File: src/rtl/mem_arbiter_pkg.sv
// mem_arbiter_pkg: state/owner encodings and sizing helper shared by the RAM arbiter.
// Rev 1.0
`default_nettype none

package mem_arbiter_pkg;

  localparam int unsigned ADDR_W = 32;
  localparam int unsigned DATA_W = 32;

  typedef enum logic [1:0] {
    ARB_IDLE   = 2'd0,
    ARB_ACCESS = 2'd1,
    ARB_RESP   = 2'd2
  } arb_state_e;

  typedef enum logic {
    OWN_IF = 1'b0,
    OWN_LS = 1'b1
  } arb_owner_e;

  // Bits needed to hold values 0..max_val (at least one bit).
  function automatic int unsigned cnt_width(input int unsigned max_val);
    if (max_val < 2) return 1;
    return $clog2(max_val + 1);
  endfunction

endpackage

`default_nettype wire

File: src/rtl/mem_arbiter_pick.sv
// mem_arb_pick: combinational winner selection between fetch and load/store.
// Rev 1.0
`default_nettype none

module mem_arb_pick #(
  parameter int unsigned MAX_LS_STREAK = 2,
  parameter int unsigned STREAK_W      = 2
) (
  input  logic                if_req_i,
  input  logic                ls_req_i,
  input  logic [STREAK_W-1:0] streak_i,
  output logic                grant_if_o,
  output logic                grant_ls_o
);

  logic w_streak_full;

  assign w_streak_full = (streak_i == STREAK_W'(MAX_LS_STREAK));

  // LS is preferred until it has starved a waiting fetch MAX_LS_STREAK times.
  always_comb begin
    grant_if_o = if_req_i & (~ls_req_i | w_streak_full);
    grant_ls_o = ls_req_i & (~if_req_i | ~w_streak_full);
  end

endmodule

`default_nettype wire

File: src/rtl/mem_arbiter.sv
// mem_arbiter: shares one single-port RAM between fetch and load/store requesters.
// Rev 1.0
`default_nettype none

module mem_arbiter
  import mem_arbiter_pkg::*;
#(
  parameter int unsigned RAM_LATENCY   = 1,
  parameter int unsigned MAX_LS_STREAK = 2
) (
  input  logic              clk,
  input  logic              reset,
  input  logic              if_req_i,
  input  logic [ADDR_W-1:0] if_addr_i,
  output logic              if_gnt_o,
  output logic              if_rvalid_o,
  output logic [DATA_W-1:0] if_rdata_o,
  input  logic              ls_req_i,
  input  logic              ls_we_i,
  input  logic [ADDR_W-1:0] ls_addr_i,
  input  logic [DATA_W-1:0] ls_wdata_i,
  output logic              ls_gnt_o,
  output logic              ls_rvalid_o,
  output logic [DATA_W-1:0] ls_rdata_o,
  output logic              mem_we_o,
  output logic [ADDR_W-1:0] mem_addr_o,
  output logic [DATA_W-1:0] mem_data_o,
  input  logic [DATA_W-1:0] mem_data_i,
  output logic              busy_o
);

  localparam int unsigned LAT_W    = cnt_width(RAM_LATENCY - 1);
  localparam int unsigned STREAK_W = cnt_width(MAX_LS_STREAK);

  arb_state_e          state_q, state_d;
  arb_owner_e          owner_q, owner_d;
  logic [LAT_W-1:0]    lat_q, lat_d;
  logic [STREAK_W-1:0] streak_q, streak_d;
  logic                mem_we_q, mem_we_d;
  logic [ADDR_W-1:0]   mem_addr_q, mem_addr_d;
  logic [DATA_W-1:0]   mem_data_q, mem_data_d;
  logic [DATA_W-1:0]   if_rdata_q, if_rdata_d;
  logic [DATA_W-1:0]   ls_rdata_q, ls_rdata_d;
  logic                if_rvalid_q, if_rvalid_d;
  logic                ls_rvalid_q, ls_rvalid_d;

  logic w_grant_if;
  logic w_grant_ls;
  logic w_idle;

  mem_arb_pick #(
    .MAX_LS_STREAK (MAX_LS_STREAK),
    .STREAK_W      (STREAK_W)
  ) u_pick (
    .if_req_i   (if_req_i),
    .ls_req_i   (ls_req_i),
    .streak_i   (streak_q),
    .grant_if_o (w_grant_if),
    .grant_ls_o (w_grant_ls)
  );

  assign w_idle = (state_q == ARB_IDLE);

  always_comb begin
    state_d     = state_q;
    owner_d     = owner_q;
    lat_d       = lat_q;
    streak_d    = streak_q;
    mem_we_d    = mem_we_q;
    mem_addr_d  = mem_addr_q;
    mem_data_d  = mem_data_q;
    if_rdata_d  = if_rdata_q;
    ls_rdata_d  = ls_rdata_q;
    if_rvalid_d = 1'b0;
    ls_rvalid_d = 1'b0;

    case (state_q)
      ARB_IDLE: begin
        if (w_grant_if || w_grant_ls) begin
          owner_d    = w_grant_ls ? OWN_LS : OWN_IF;
          mem_addr_d = w_grant_ls ? ls_addr_i : if_addr_i;
          mem_we_d   = w_grant_ls & ls_we_i;
          if (w_grant_ls && ls_we_i) begin
            mem_data_d = ls_wdata_i;
          end
          lat_d   = LAT_W'(RAM_LATENCY - 1);
          state_d = ARB_ACCESS;
          // Streak only grows while a fetch is actually being held off.
          if (w_grant_ls && if_req_i) begin
            streak_d = (streak_q == STREAK_W'(MAX_LS_STREAK)) ? streak_q
                                                               : streak_q + STREAK_W'(1);
          end else begin
            streak_d = '0;
          end
        end
      end

      ARB_ACCESS: begin
        if (lat_q == '0) begin
          if (owner_q == OWN_IF) begin
            if_rdata_d  = mem_data_i;
            if_rvalid_d = 1'b1;
          end else begin
            if (!mem_we_q) begin
              ls_rdata_d = mem_data_i;
            end
            ls_rvalid_d = 1'b1;
          end
          mem_we_d = 1'b0;
          state_d  = ARB_RESP;
        end else begin
          lat_d = lat_q - LAT_W'(1);
        end
      end

      ARB_RESP: begin
        state_d = ARB_IDLE;
      end

      default: begin
        state_d = ARB_IDLE;
      end
    endcase
  end

  always_ff @(posedge clk) begin
    if (reset) begin
      state_q     <= ARB_IDLE;
      owner_q     <= OWN_IF;
      lat_q       <= '0;
      streak_q    <= '0;
      mem_we_q    <= 1'b0;
      mem_addr_q  <= '0;
      mem_data_q  <= '0;
      if_rdata_q  <= '0;
      ls_rdata_q  <= '0;
      if_rvalid_q <= 1'b0;
      ls_rvalid_q <= 1'b0;
    end else begin
      state_q     <= state_d;
      owner_q     <= owner_d;
      lat_q       <= lat_d;
      streak_q    <= streak_d;
      mem_we_q    <= mem_we_d;
      mem_addr_q  <= mem_addr_d;
      mem_data_q  <= mem_data_d;
      if_rdata_q  <= if_rdata_d;
      ls_rdata_q  <= ls_rdata_d;
      if_rvalid_q <= if_rvalid_d;
      ls_rvalid_q <= ls_rvalid_d;
    end
  end

  assign if_gnt_o    = w_idle & w_grant_if;
  assign ls_gnt_o    = w_idle & w_grant_ls;
  assign if_rvalid_o = if_rvalid_q;
  assign ls_rvalid_o = ls_rvalid_q;
  assign if_rdata_o  = if_rdata_q;
  assign ls_rdata_o  = ls_rdata_q;
  assign mem_we_o    = mem_we_q;
  assign mem_addr_o  = mem_addr_q;
  assign mem_data_o  = mem_data_q;
  assign busy_o      = ~w_idle;

endmodule

`default_nettype wire

File: config.mk
export PLATFORM = asap7
export DESIGN_NAME = mem_arbiter
export DESIGN_NICKNAME = d
export VERILOG_FILES = /design/src/rtl/mem_arbiter_pkg.sv /design/src/rtl/mem_arbiter_pick.sv /design/src/rtl/mem_arbiter.sv
export SDC_FILE = /design/constraint.sdc
export NUM_CORES = 1
export LEC_CHECK = 0
export BUFFER_PORTS_ARGS = -buffer_cell BUFx2_ASAP7_75t_R
export CORE_MARGIN = 0.5
export CORE_UTILIZATION = 45
export CORNER = BC
export CTS_CLUSTER_DIAMETER = 50
export DETAILED_ROUTE_END_ITERATION = 16
export HOLD_SLACK_MARGIN = 3.0
export MAX_ROUTING_LAYER = M5
export PLACE_DENSITY_LB_ADDON = 0.1
export SLEW_MARGIN = 10
export SYNTH_ARGS = -nofsm -noshare
export SYNTH_HDL_FRONTEND = slang
export SYNTH_SLANG_ARGS = --single-unit
export TNS_END_PERCENT = 5
File: constraint.sdc
# times in ps, capacitances in fF
create_clock -name clk -period 275 [get_ports clk]
set_clock_uncertainty 20 [all_clocks]
set_input_delay 13.75 -clock clk [delete_from_list [all_inputs] [get_ports clk]]
set_output_delay 13.75 -clock clk [all_outputs]
set_load 2 [all_outputs]
==> results of run 1 <==
## layer usage
metal / track usage [%] / part of all wire (%) / wire length, µm / vias up
M3: 22.7 / 52 / 1280 / 625
M7: - / 0 / 0 / -
M4: 3.86 / 9.9 / 245 / 160
M2: 24.8 / 34 / 831 / 4522
M1: - / - / - / 3605
M6: - / 0 / 0 / 0
M5: 4.45 / 4.7 / 117 / 0
## critical path: cells and delay by family, from the launching register on
kind / cells / cell delay [ps]
AND/OR/NAND/NOR: 3 / 57
buffers and inverters: 2 / 52
flip-flops: 1 / 48
AO/OA/AOI/OAI: 1 / 43
## synthesized netlist by cell type, drive strengths merged
library cell  number
AND2               6
AND3              35
AND4               2
AO21               2
AO22               1
AO31               1
AOI21              1
BUF               52
DFFHQN           136
INV              141
NAND2             66
NOR2               1
OA21              35
OA211             96
OA31               2
OAI21              1
OR2               32
OR3               67
OR4                1
## area by class of cell
class / count / share of cell area, %
Inverter: 141 / 4.33
Clock inverter: 10 / 0.989
Sequential cell: 136 / 27.7
Clock buffer: 22 / 2.90
Multi-Input combinational cell: 349 / 24.2
Timing Repair Buffer: 736 / 37.8
Tap cell: 100 / 2.04
## worst paths after layout
kind,startpoint,to,slack [ps],depth (start not counted)
setup reg to reg,state_q[0]$_SDFFE_PP0P_,mem_addr_o[3]$_SDFFE_PP0P_,44,6
setup / recovery,state_q[0]$_SDFFE_PP0P_,mem_addr_o[3]$_SDFFE_PP0P_,44,6
hold reg to reg,owner_q$_SDFFE_PP0P_,ls_rvalid_o$_SDFF_PP0_,28,3
hold / removal,ls_addr_i[18],mem_addr_o[18]$_SDFFE_PP0P_,-41,3
## through the flow
stage	power [mW]	util [%]
finish	2.23	77.5
global route	2.28	77.5
detailed placement	1.30	56.4
global placement	1.30	56.4
CTS	2.13	67.7
floorplan	1.18	-
## where the power goes
part,internal (mW),total [mW],switching (mW)
sequential,0.835,0.866,0.0302
combinational,0.338,0.580,0.242
clock,0.440,0.782,0.341
total,1.61,2.23,0.613
## state kept, by name, indices dropped and copies added (netlist names), 2 cells and up
| signal | count |
|---|---|
| state_q | 2 |
| if_rdata_o | 32 |
| ls_rdata_o | 32 |
| streak_q | 2 |
| mem_data_o | 32 |
| mem_addr_o | 32 |
## kinds of logic after synthesis
logic type	Yosys count
AND/OR/NAND/NOR	210
buffers and inverters	193
AO/OA/AOI/OAI	139
flip-flops	136
## what timing repair did
action,4_1_cts,5_1_grt
setup buffers,0,0
hold buffers,208,250
hold endpoints to repair,133,100
==> metrics.log, run 1 <==
INFO  metric outcome = complete, but fails checks
INFO  metric failed_checks = hold timing
INFO  metric width_of_the_chip = around 15 µm
INFO  metric initial_utilization = 45.9%
INFO  metric detailed_place_hpwl = ~1300 µm
INFO  metric synth.top_cells.by_area = DFFHQNx1 47%, OA211x2 13%, INVx1 7.2%, NAND2x1 6.8%, OR3x1 6.8%
INFO  metric placer_s_final_routability_congestion_estimate = roughly 0.6
INFO  metric fillers = 821
INFO  metric clock_latency_late_sink = 60 ps
INFO  metric worst_ep_required_time = 311 ps
INFO  metric endpoint_kind = flip-flop
INFO  metric tritoncts_clock_tree = built
INFO  metric timing.final.hold_violations = 38
INFO  metric ir_worst_vdd = 5510 µV
INFO  metric dp_slack = 56.7 ps
INFO  metric numPortBuffers = 266
INFO  metric cts-buffers-inserted = 17
INFO  metric worst-slew-pin-transition = 116 ps
INFO  metric slew-limit-headroom = 63.6%
INFO  metric finalCritPeriodShare = 84.1%
INFO  metric largest_net_degree_at_the_start_of_global_routing = 45
INFO  metric die_area = 216 µm²
INFO  metric fmax = 4.32 GHz
INFO  metric inst_count_dp = 1004
INFO  metric worst-setup-path-type = flip-flop to flip-flop
INFO  metric detailroute.via_count = 8912
INFO  metric multiInputGateArea = 34.6 µm²
INFO  metric num_antenna_cells = 0
INFO  metric instances_no_fill = 1494
INFO  metric fin_worst_hold_slack = -40.8 ps
INFO  metric dr.first_iter.drc_count = 171
INFO  metric yosys.area_share.xor_xnor = 0%
INFO  metric synth_comb_area_leader = simple AND/OR/NAND/NOR gates
INFO  metric grt_first_pass_wirelength = 3210 µm
INFO  metric critical_path.startpoint_type = flip-flop
INFO  metric post_layout_minimum_cycle_time = 231 ps
INFO  metric first_global_vias = around 7400
INFO  metric layout.cells.most_common = BUFx2
INFO  metric gr-total-overflow = 0
INFO  metric dr.pass1.iters = 4
INFO  metric yosys.area_share.adder = 0%
INFO  metric synth-compound-area-share = 18.9%
INFO  metric synth_simple_gate_area_share = around 22%
INFO  metric ports = 267
INFO  metric count_of_synthesis_stage_warnings_from_yosys = 1
INFO  metric cts-root-buf = BUFx4
INFO  metric coreArea = approximately 180 µm²
INFO  metric slowest_cell_on_the_critical_path = DFFHQNx1
INFO  metric placementRows = 50
INFO  metric rsz0062_at_grt = false
INFO  metric layout.area.seq = a little under 40 µm²
INFO  metric post_dp_cell_area = 104 µm²
INFO  metric share_of_layout_cells_above_drive_strength_1 = about two thirds
INFO  metric setup_tns = 0 ps
INFO  metric clock_tree.htree_level_count = 4
INFO  metric worst_ep_arrival_time = 268 ps
INFO  metric yosys.area.top_type = DFFHQNx1
INFO  metric max_cap_violations = 0
INFO  metric post-route-cell-area = ~140 µm²
INFO  metric setup-violations-final = 0
INFO  metric die_y = 14.7 µm
INFO  metric gr-usage-all-layers = about 15%
INFO  metric drcViolationCount = 0
INFO  metric cts.sinks = 136
INFO  metric cts.repair.resized = 0
INFO  metric cellPowerDensity = 15600 nW/µm²
INFO  metric wl_per_cell = 1.66 µm
INFO  metric totalWireLength = around 2500 µm
INFO  metric area_growth_syn_to_layout = 69.1%
INFO  metric final_cell_mix = 725 x BUFx2, 139 x INVx1, 136 x DFFHQNx1, 96 x OA211x2, 66 x NAND2x1
INFO  metric final_nets = roughly 1500
INFO  metric worstHoldPathType = primary input to flip-flop
INFO  metric mean_instance_size_in_the_synthesized_netlist = 0.125 µm²
INFO  metric crit_path_max_incr_delay = about 48 ps
INFO  metric cts.clk_slew.worst_paths = approximately 13 ps
INFO  metric post_synthesis_cells = 678
INFO  metric p_leak = roughly 92 nW
INFO  metric cp_cell_sequence = AND2x4 -> OAI21x1 -> BUFx6f -> OR3x1 -> BUFx2 -> AND3x1
INFO  metric worst-path-max-fanout = 30
INFO  metric synth_cell_type_count = 25
INFO  metric postSynthNetCount = 811
INFO  metric timing.final.ws_setup = 43.6 ps
INFO  metric synth-seq-area-share = between 40% and 50%
INFO  metric antenna_left = 0
INFO  metric vias_per_cell = between 5 and 6
INFO  metric postSynthRegisterBits = 136
INFO  metric number_of_buffers_on_the_longest_clock_path = 2
INFO  metric mappedNetlistArea = 84.6 µm²
INFO  metric synthDominantCellAreaShare = 46.9%
INFO  metric timing_max_transition_violations_final = 0
Power figures use the tool's default switching activity.
==> run 2, diff against run 1 <==
Settings changed: ABC_AREA set to 1.
Clock period 275 ps to 230 ps, I/O delays scaled along.
==> run 2 against run 1 <==
Effect of this change:
- the flow still finishes with violations (hold timing)
- area after synthesis increased by 11%
- sequential share of layout area decreased by 2.6 points
- via count increased by 3.2%
- wire length increased by 2.3%
- worst setup slack got worse by 34 ps
- critical path depth increased by 1
- clock-buffer cell count unchanged
- non-clock buffer count increased by 49
- total power increased by 28%
- clock power increased by 36%
- sequential power increased by 20%
- largest cell class unchanged
- largest power group is now clock
==> metrics.log, run 2 <==
INFO  metric outcome = complete, but fails checks
INFO  metric failed_checks = hold timing
INFO  metric max_cap_violations = 0 (unchanged)
INFO  metric synth.most_common_cell = AOI21x1
INFO  metric num_antenna_cells = 0 (unchanged)
INFO  metric worst-slew-pin-transition = 92.4 ps (-24.1 ps)
INFO  metric area_growth_syn_to_layout = 67.3%
INFO  metric die_y = 15.5 µm (+5.2%)
INFO  metric largest_net_degree_at_the_start_of_global_routing = 45 (unchanged)
INFO  metric post_synthesis_cells = 718 (+5.9%)
INFO  metric endpoint_kind = flip-flop
INFO  metric instances_no_fill = 1585 (+6.1%)
INFO  metric timing.critical_path.mode_cell = BUFx2
INFO  metric cellPowerDensity = 18000 nW/µm² (+16%)
INFO  metric setup-violations-final = 0 (unchanged)
INFO  metric tritoncts_clock_tree = built
INFO  metric yosys.area.top_type = DFFHQNx1
INFO  metric vias_per_cell = 5.80 (-2.7%)
INFO  metric cts.sinks = 136 (unchanged)
INFO  metric dr.first_iter.drc_count = 147 (-14%)
INFO  metric mean_instance_size_in_the_synthesized_netlist = 0.131 µm² (+5.3%)
INFO  metric detailed_place_hpwl = 1430 µm (+7.2%)
INFO  metric worstHoldPathType = primary input to flip-flop
INFO  metric numPortBuffers = 266 (unchanged)
INFO  metric worst_ep_required_time = 265 ps (-46 ps)
INFO  metric fin_worst_hold_slack = -52.9 ps (-12.2 ps)
INFO  metric cts.clk_slew.worst_paths = 12 ps (about the same)
INFO  metric clock_tree.htree_level_count = 4 (unchanged)
INFO  metric commonest_cells_in_the_netlist = 163 x AOI21x1, 138 x INVx1, 136 x DFFHQNx1
INFO  metric yosys_most_used_dff = DFFHQNx1
INFO  metric timing.final.ws_setup = 9.29 ps (-34.3 ps)
INFO  metric worst_ep_arrival_time = 256 ps (-12 ps)
INFO  metric wl_per_cell = 1.60 µm (-3.6%)
INFO  metric rsz0062_at_grt = false
INFO  metric cp_cell_sequence = NAND2x2 -> NOR3x1 -> BUFx6f -> NAND3x1 -> BUFx2 -> AOI21x1 -> BUFx2
INFO  metric cts-root-buf = BUFx4
INFO  metric timing.final.hold_violations = 84 (+120%)
INFO  metric antenna_left = 0 (unchanged)
INFO  metric fillers = 985 (+20%)
INFO  metric fmax = 4.53 GHz (+4.8%)
INFO  metric postSynthNetCount = 851 (+4.9%)
INFO  metric postSynthRegisterBits = 136 (unchanged)
INFO  metric synthDominantCellAreaShare = 42.1% (-4.8 points)
INFO  metric count_of_synthesis_stage_warnings_from_yosys = 1 (unchanged)
INFO  metric slew-limit-headroom = 71.1% (+7.5 points)
INFO  metric cts-buffers-inserted = 17 (unchanged)
INFO  metric drcViolationCount = 0 (unchanged)
INFO  metric grt_first_pass_wirelength = 3630 µm (+13%)
INFO  metric timing_max_transition_violations_final = 0 (unchanged)
INFO  metric worst-path-max-fanout = 33 (+10%)
INFO  metric crit_path_max_incr_delay = 51 ps (+3 ps)
INFO  metric synth.top_cells.by_area = DFFHQNx1 42%, AOI21x1 20%, OAI21x1 8.0%, INVx1 6.4%, NAND3x1 5.4%
INFO  metric post_dp_cell_area = 115 µm² (+11%)
INFO  metric final_cell_mix = 750 x BUFx2, 163 x AOI21x1, 137 x INVx1, 135 x DFFHQNx1, 65 x OAI21x1
INFO  metric ir_worst_vdd = 7080 µV (+28%)
INFO  metric layout_utilization = 76.5% (-1.1 points)
INFO  metric coreArea = 206 µm² (+12%)
INFO  metric die_area = 240 µm² (+11%)
INFO  metric mappedNetlistArea = 94.3 µm² (+11%)
INFO  metric p_leak = 95.8 nW (+3.8%)
INFO  metric detailroute.via_count = 9196 (+3.2%)
INFO  metric final_nets = 1600 (+5.7%)
INFO  metric first_global_vias = 8111 (+9.8%)
INFO  metric post_layout_minimum_cycle_time = 221 ps (-10.7 ps)
INFO  metric placer_s_final_routability_congestion_estimate = 0.592 (-1.2%)
INFO  metric post-route-cell-area = 158 µm² (+10%)
INFO  metric finalCritPeriodShare = 96.0% (+12 points)
INFO  metric width_of_the_chip = 15.5 µm (+5.2%)
INFO  metric gr-total-overflow = 0 (unchanged)
INFO  metric initial_utilization = 45.7% (-0.16 points)
INFO  metric share_of_layout_cells_above_drive_strength_1 = 58.4% (-9.6 points)
INFO  metric ports = 267 (unchanged)
INFO  metric dp_slack = 30.2 ps (-26.5 ps)
INFO  metric totalWireLength = 2530 µm (+2.3%)
INFO  metric synth-seq-area-share = 42.1% (-4.8 points)
INFO  metric gr-usage-all-layers = 14.9% (+0.040 points)
INFO  metric critical_path.startpoint_type = flip-flop
INFO  metric worst-setup-path-type = flip-flop to flip-flop
INFO  metric synth_async_sr_flop_share = 0% (unchanged)
INFO  metric dr.pass1.iters = 4 (unchanged)
INFO  metric inst_count_dp = 1058 (+5.4%)
INFO  metric clock_latency_late_sink = 61 ps (about the same)
INFO  metric setup_tns = 0 ps (unchanged)
INFO  metric placementRows = 53 (+6.0%)
INFO  metric slowest_cell_on_the_critical_path = DFFHQNx2
INFO  metric layout.cells.most_common = BUFx2
INFO  metric synth_cell_type_count = 21 (-16%)
INFO  metric number_of_buffers_on_the_longest_clock_path = 2 (unchanged)
[run 2: changes by cell type after synthesis, moves of 32 or more]
cell	previous run	this run
AND3x1	35	2
AO21x1	2	34
AOI21x1	1	163
NAND3x1	0	32
OA211x2	96	0
OAI21x1	1	65
OR3x1	66	0
[run 2: metrics by stage]
| stage | hold slack (ps) | total power [mW] |
|---|---|---|
| 2_1_floorplan | -5.93 | 1.43 |
| 3_3_place_gp | 8.84 | 1.59 |
| 3_5_place_dp | 8.80 | 1.59 |
| 4_1_cts | -56.5 | 2.74 |
| 5_1_grt | -56.5 | 2.92 |
| 6_report | -52.9 | 2.85 |
[run 2: worst paths after layout]
check | slack [ps] | depth (start not counted) | to | startpoint
hold reg to reg | 24 | 3 | mem_data_o[14]$_SDFFE_PP0P_ | mem_data_o[14]$_SDFFE_PP0P_
setup / recovery | 9 | 7 | mem_data_o[10]$_SDFFE_PP0P_ | state_q[0]$_SDFFE_PP0P_
setup reg to reg | 9 | 7 | mem_data_o[10]$_SDFFE_PP0P_ | state_q[0]$_SDFFE_PP0P_
hold / removal | -53 | 3 | mem_addr_o[2]$_SDFFE_PP0P_ | if_addr_i[2]
[run 2: timing repair]
item / CTS / global route
hold endpoints to repair: 136 / 132
cloned: 1 / 1
setup buffers: 2 / 8
endpoints found under the setup margin: 2 / 25
gates resized for setup: 3 / 3
hold buffers: 219 / 266
pin swaps: 0 / 4
[run 2: layout make-up]
type | instances | area [µm²] | area share [%]
repair buffers | 785 | 58.9 | 37.3
multi-input cells | 387 | 43.9 | 27.8
flip-flops and latches | 136 | 39.7 | 25.1
inverters | 140 | 6.18 | 3.92
clock buffers | 22 | 5.03 | 3.19
well taps | 106 | 3.09 | 1.96
clock inverters | 9 | 1.08 | 0.684
[run 2: report_power, final]
| group | internal, mW | switching [mW] | total [mW] |
|---|---|---|---|
| Combinational | 0.377 | 0.367 | 0.745 |
| Clock | 0.651 | 0.411 | 1.06 |
| Sequential | 0.995 | 0.0450 | 1.04 |
| Total | 2.02 | 0.824 | 2.85 |
[run 2: kinds of logic (layout without fill, tap and decap cells)]
kind of cell    count (synthesis)  in the layout  share of synthesized area [%]
buf+inv                       196            956                           11.7
compound gates                295            295                           34.9
simple gates                   91             92                           11.3
flops                         136            136                           42.1
[run 2: layer usage]
layer	up-vias	wire length, µm	track usage [%]
M3	507	1280	22.3
M5	0	147	5.50
M6	0	0	-
M7	-	0	-
M1	3799	-	-
M2	4720	889	24.0
M4	170	218	4.34
[run 2: critical path, delay by kind of cell, from the launching register on]
family,cells,cell delay [ps]
buffers and inverters,3,57
and+or+nand+nor,3,56
DFF,1,51
AOI/OAI and AO/OA,1,7
==> run 3, diff against run 2 <==
Settings changed: CORE_ASPECT_RATIO set to 0.6, CORE_UTILIZATION 45 to 51.
==> run 3 against run 2 <==
Effect of this change:
- the run still ends with hold timing unresolved
- worst setup slack got worse by 4.9 ps
- via count increased by 5.4%
- clock-buffer cell count decreased by 2
- critical path type unchanged
- critical endpoint is now if_rdata_o[5]$_SDFFE_PP0P_
- highest routed layer unchanged
==> metrics.log, run 3 (synthesis results as in run 2) <==
INFO  metric fin_worst_hold_slack = -51.1 ps (+1.81 ps)
INFO  metric global_route.usage.m3 = 26.4% (+4.1 points)
INFO  metric worst_ep_arrival_time = 260 ps (+4 ps)
INFO  metric antenna_left = 0 (unchanged)
INFO  metric top_usage_layer = M2
INFO  metric wl_per_cell = 1.92 µm (+20%)
INFO  metric ir_worst_vdd = 7380 µV (+4.2%)
INFO  metric cts-buffers-inserted = 17 (unchanged)
INFO  metric cts.sinks = 136 (unchanged)
INFO  metric clock_tree.htree_level_count = 4 (unchanged)
INFO  metric timing.final.ws_setup = 4.38 ps (-4.91 ps)
INFO  metric m3_wirelength = 1520 µm (+19%)
INFO  metric multiInputGateArea = 43.7 µm² (-0.33%)
INFO  metric totalWireLength = 2970 µm (+17%)
INFO  metric slew-limit-headroom = 73.4% (+2.3 points)
INFO  metric detailroute.via_count = 9692 (+5.4%)
INFO  metric dr.first_iter.drc_count = 212 (+44%)
INFO  metric gr-total-overflow = 0 (unchanged)
INFO  metric setup-violations-final = 0 (unchanged)
INFO  metric detailed_place_hpwl = 1510 µm (+5.7%)
INFO  metric endpoint_kind = flip-flop
INFO  metric grt_first_pass_wirelength = 3730 µm (+3.0%)
INFO  metric worst-slew-pin-transition = 85.2 ps (-7.24 ps)
INFO  metric ports = 267 (unchanged)
INFO  metric cts-root-buf = BUFx4
INFO  metric fillers = 625 (-37%)
INFO  metric final_nets = 1589 (-0.69%)
INFO  metric p_leak = 93.5 nW (-2.4%)
INFO  metric layout.area.seq = 39.7 µm² (about the same)
INFO  metric dr.pass1.iters = 4 (unchanged)
INFO  metric worst-path-max-fanout = 24 (-27%)
INFO  metric numPortBuffers = 266 (unchanged)
INFO  metric clock_latency_late_sink = 62 ps (about the same)
INFO  metric fmax = 4.43 GHz (-2.2%)
INFO  metric critical_path.startpoint_type = flip-flop
INFO  metric wl_m4 = 383 µm (+76%)
INFO  metric placementRows = 38 (-28%)
INFO  metric worst-setup-path-type = flip-flop to flip-flop
INFO  metric final_cell_mix = 743 x BUFx2, 163 x AOI21x1, 137 x INVx1, 136 x DFFHQNx1, 65 x OAI21x1
INFO  metric finalCritPeriodShare = 98.1% (+2.1 points)
INFO  metric total_power = 2.82 mW (-0.89%)
INFO  metric number_of_buffers_on_the_longest_clock_path = 2 (unchanged)
INFO  metric outcome = complete, but fails checks
INFO  metric grtUsagem4 = 5.07% (+0.73 points)
INFO  metric num_antenna_cells = 0 (unchanged)
INFO  metric max_cap_violations = 0 (unchanged)
INFO  metric die_area = 214 µm² (-11%)
INFO  metric cellPowerDensity = 18100 nW/µm² (+0.27%)
INFO  metric die_y = 11.5 µm (-25%)
INFO  metric dp_slack = 23.6 ps (-6.54 ps)
INFO  metric min_delay_path_depth = 3 (unchanged)
INFO  metric m2_usage = 29.4% (+5.3 points)
INFO  metric first_global_vias = 8341 (+2.8%)
INFO  metric failed_checks = hold timing
INFO  metric timing.final.hold_violations = 99 (+18%)
INFO  metric share_of_layout_cells_above_drive_strength_1 = 58.0% (-0.35 points)
INFO  metric initial_utilization = 52.5% (+6.8 points)
INFO  metric drcViolationCount = 0 (unchanged)
INFO  metric width_of_the_chip = 18.6 µm (+20%)
INFO  metric worst_ep_required_time = 264 ps (about the same)
INFO  metric placer_s_final_routability_congestion_estimate = 0.608 (+2.7%)
INFO  metric cts.clk_slew.worst_paths = 12 ps (about the same)
INFO  metric coreArea = 180 µm² (-13%)
INFO  metric vias_per_cell = 6.27 (+8.1%)
INFO  metric worstHoldPathType = primary input to flip-flop
INFO  metric drt-m2-wl = 940 µm (+5.7%)
INFO  metric post_layout_minimum_cycle_time = 226 ps (+4.91 ps)
INFO  metric area_growth_syn_to_layout = 65.4%
INFO  metric gr-usage-all-layers = 17.4% (+2.5 points)
INFO  metric largest_net_degree_at_the_start_of_global_routing = 42 (-6.7%)
INFO  metric layout.cells.most_common = BUFx2
INFO  metric timing_max_transition_violations_final = 0 (unchanged)
INFO  metric tritoncts_clock_tree = built
INFO  metric worst_r2r_path_depth = 8 (+1)
[run 3: changes by cell type in the layout (fill, tap and decap cells not counted), moves of 2 or more]
cell    delta
BUFx2      -7
BUFx3      +2
BUFx6f     -4
INVx5      +2
[run 3: cell type report]
type                       instances  area share [%]
clock buffer                      20            2.77
clock inverter                    12            1.21
sequential                       136            25.4
inverter                         140            3.96
timing repair buffer             775            37.2
tap                               76            1.42
multi-input combinational        386            28.0
[run 3: worst paths after layout]
check                         startpoint                           to  slack, ps
min reg2reg  if_rdata_o[20]$_SDFFE_PP0P_  if_rdata_o[20]$_SDFFE_PP0P_         17
min                        if_addr_i[16]  mem_addr_o[16]$_SDFFE_PP0P_        -51
max              state_q[1]$_SDFFE_PP0P_   if_rdata_o[5]$_SDFFE_PP0P_          4
max reg2reg      state_q[1]$_SDFFE_PP0P_   if_rdata_o[5]$_SDFFE_PP0P_          4
[run 3: layer usage]
metal  up-vias  part of all wire (%)
M6           0                     0
M4         181                    13
M7           -                     0
M3         813                    51
M2        4921                    32
M5           0                   4.2
M1        3777                     -
[run 3: worst max-delay path: stages, from the launching register on]
cell      delay, ps
DFFHQNx1         43
INVx1            14
NOR2x1           22
NAND2x2          15
BUFx3            38
OAI21x1          12
BUFx2            18
AOI21x1           9
BUFx2            17
[run 3: repair_timing]
item	4_1_cts	5_1_grt
hold endpoints to repair	134	118
hold buffers	216	261
setup buffers	3	4
pin swaps	0	2
endpoints found under the setup margin	2	1
resized for setup	4	1
[run 3: stage by stage]
step | cells | TNS, ps | util, % | instance area, µm² | hold slack [ps]
final | 1545 | 0 | 86.9 | 156 | -51.1
after global routing | 1545 | -15.6 | 86.9 | 156 | -52.4
after CTS | 1280 | 0 | 76.1 | 137 | -56.8
after detailed placement | 1029 | 0 | 63.6 | 114 | 9.01
after global placement | 1029 | 0 | 63.6 | 114 | 8.72
after floorplan | 718 | 0 | - | 94.3 | -5.93
[run 3: report_power, final]
part / internal (mW) / switching (mW)
Sequential: 0.995 / 0.0493
Combinational: 0.379 / 0.384
Clock: 0.572 / 0.442
Total: 1.95 / 0.875
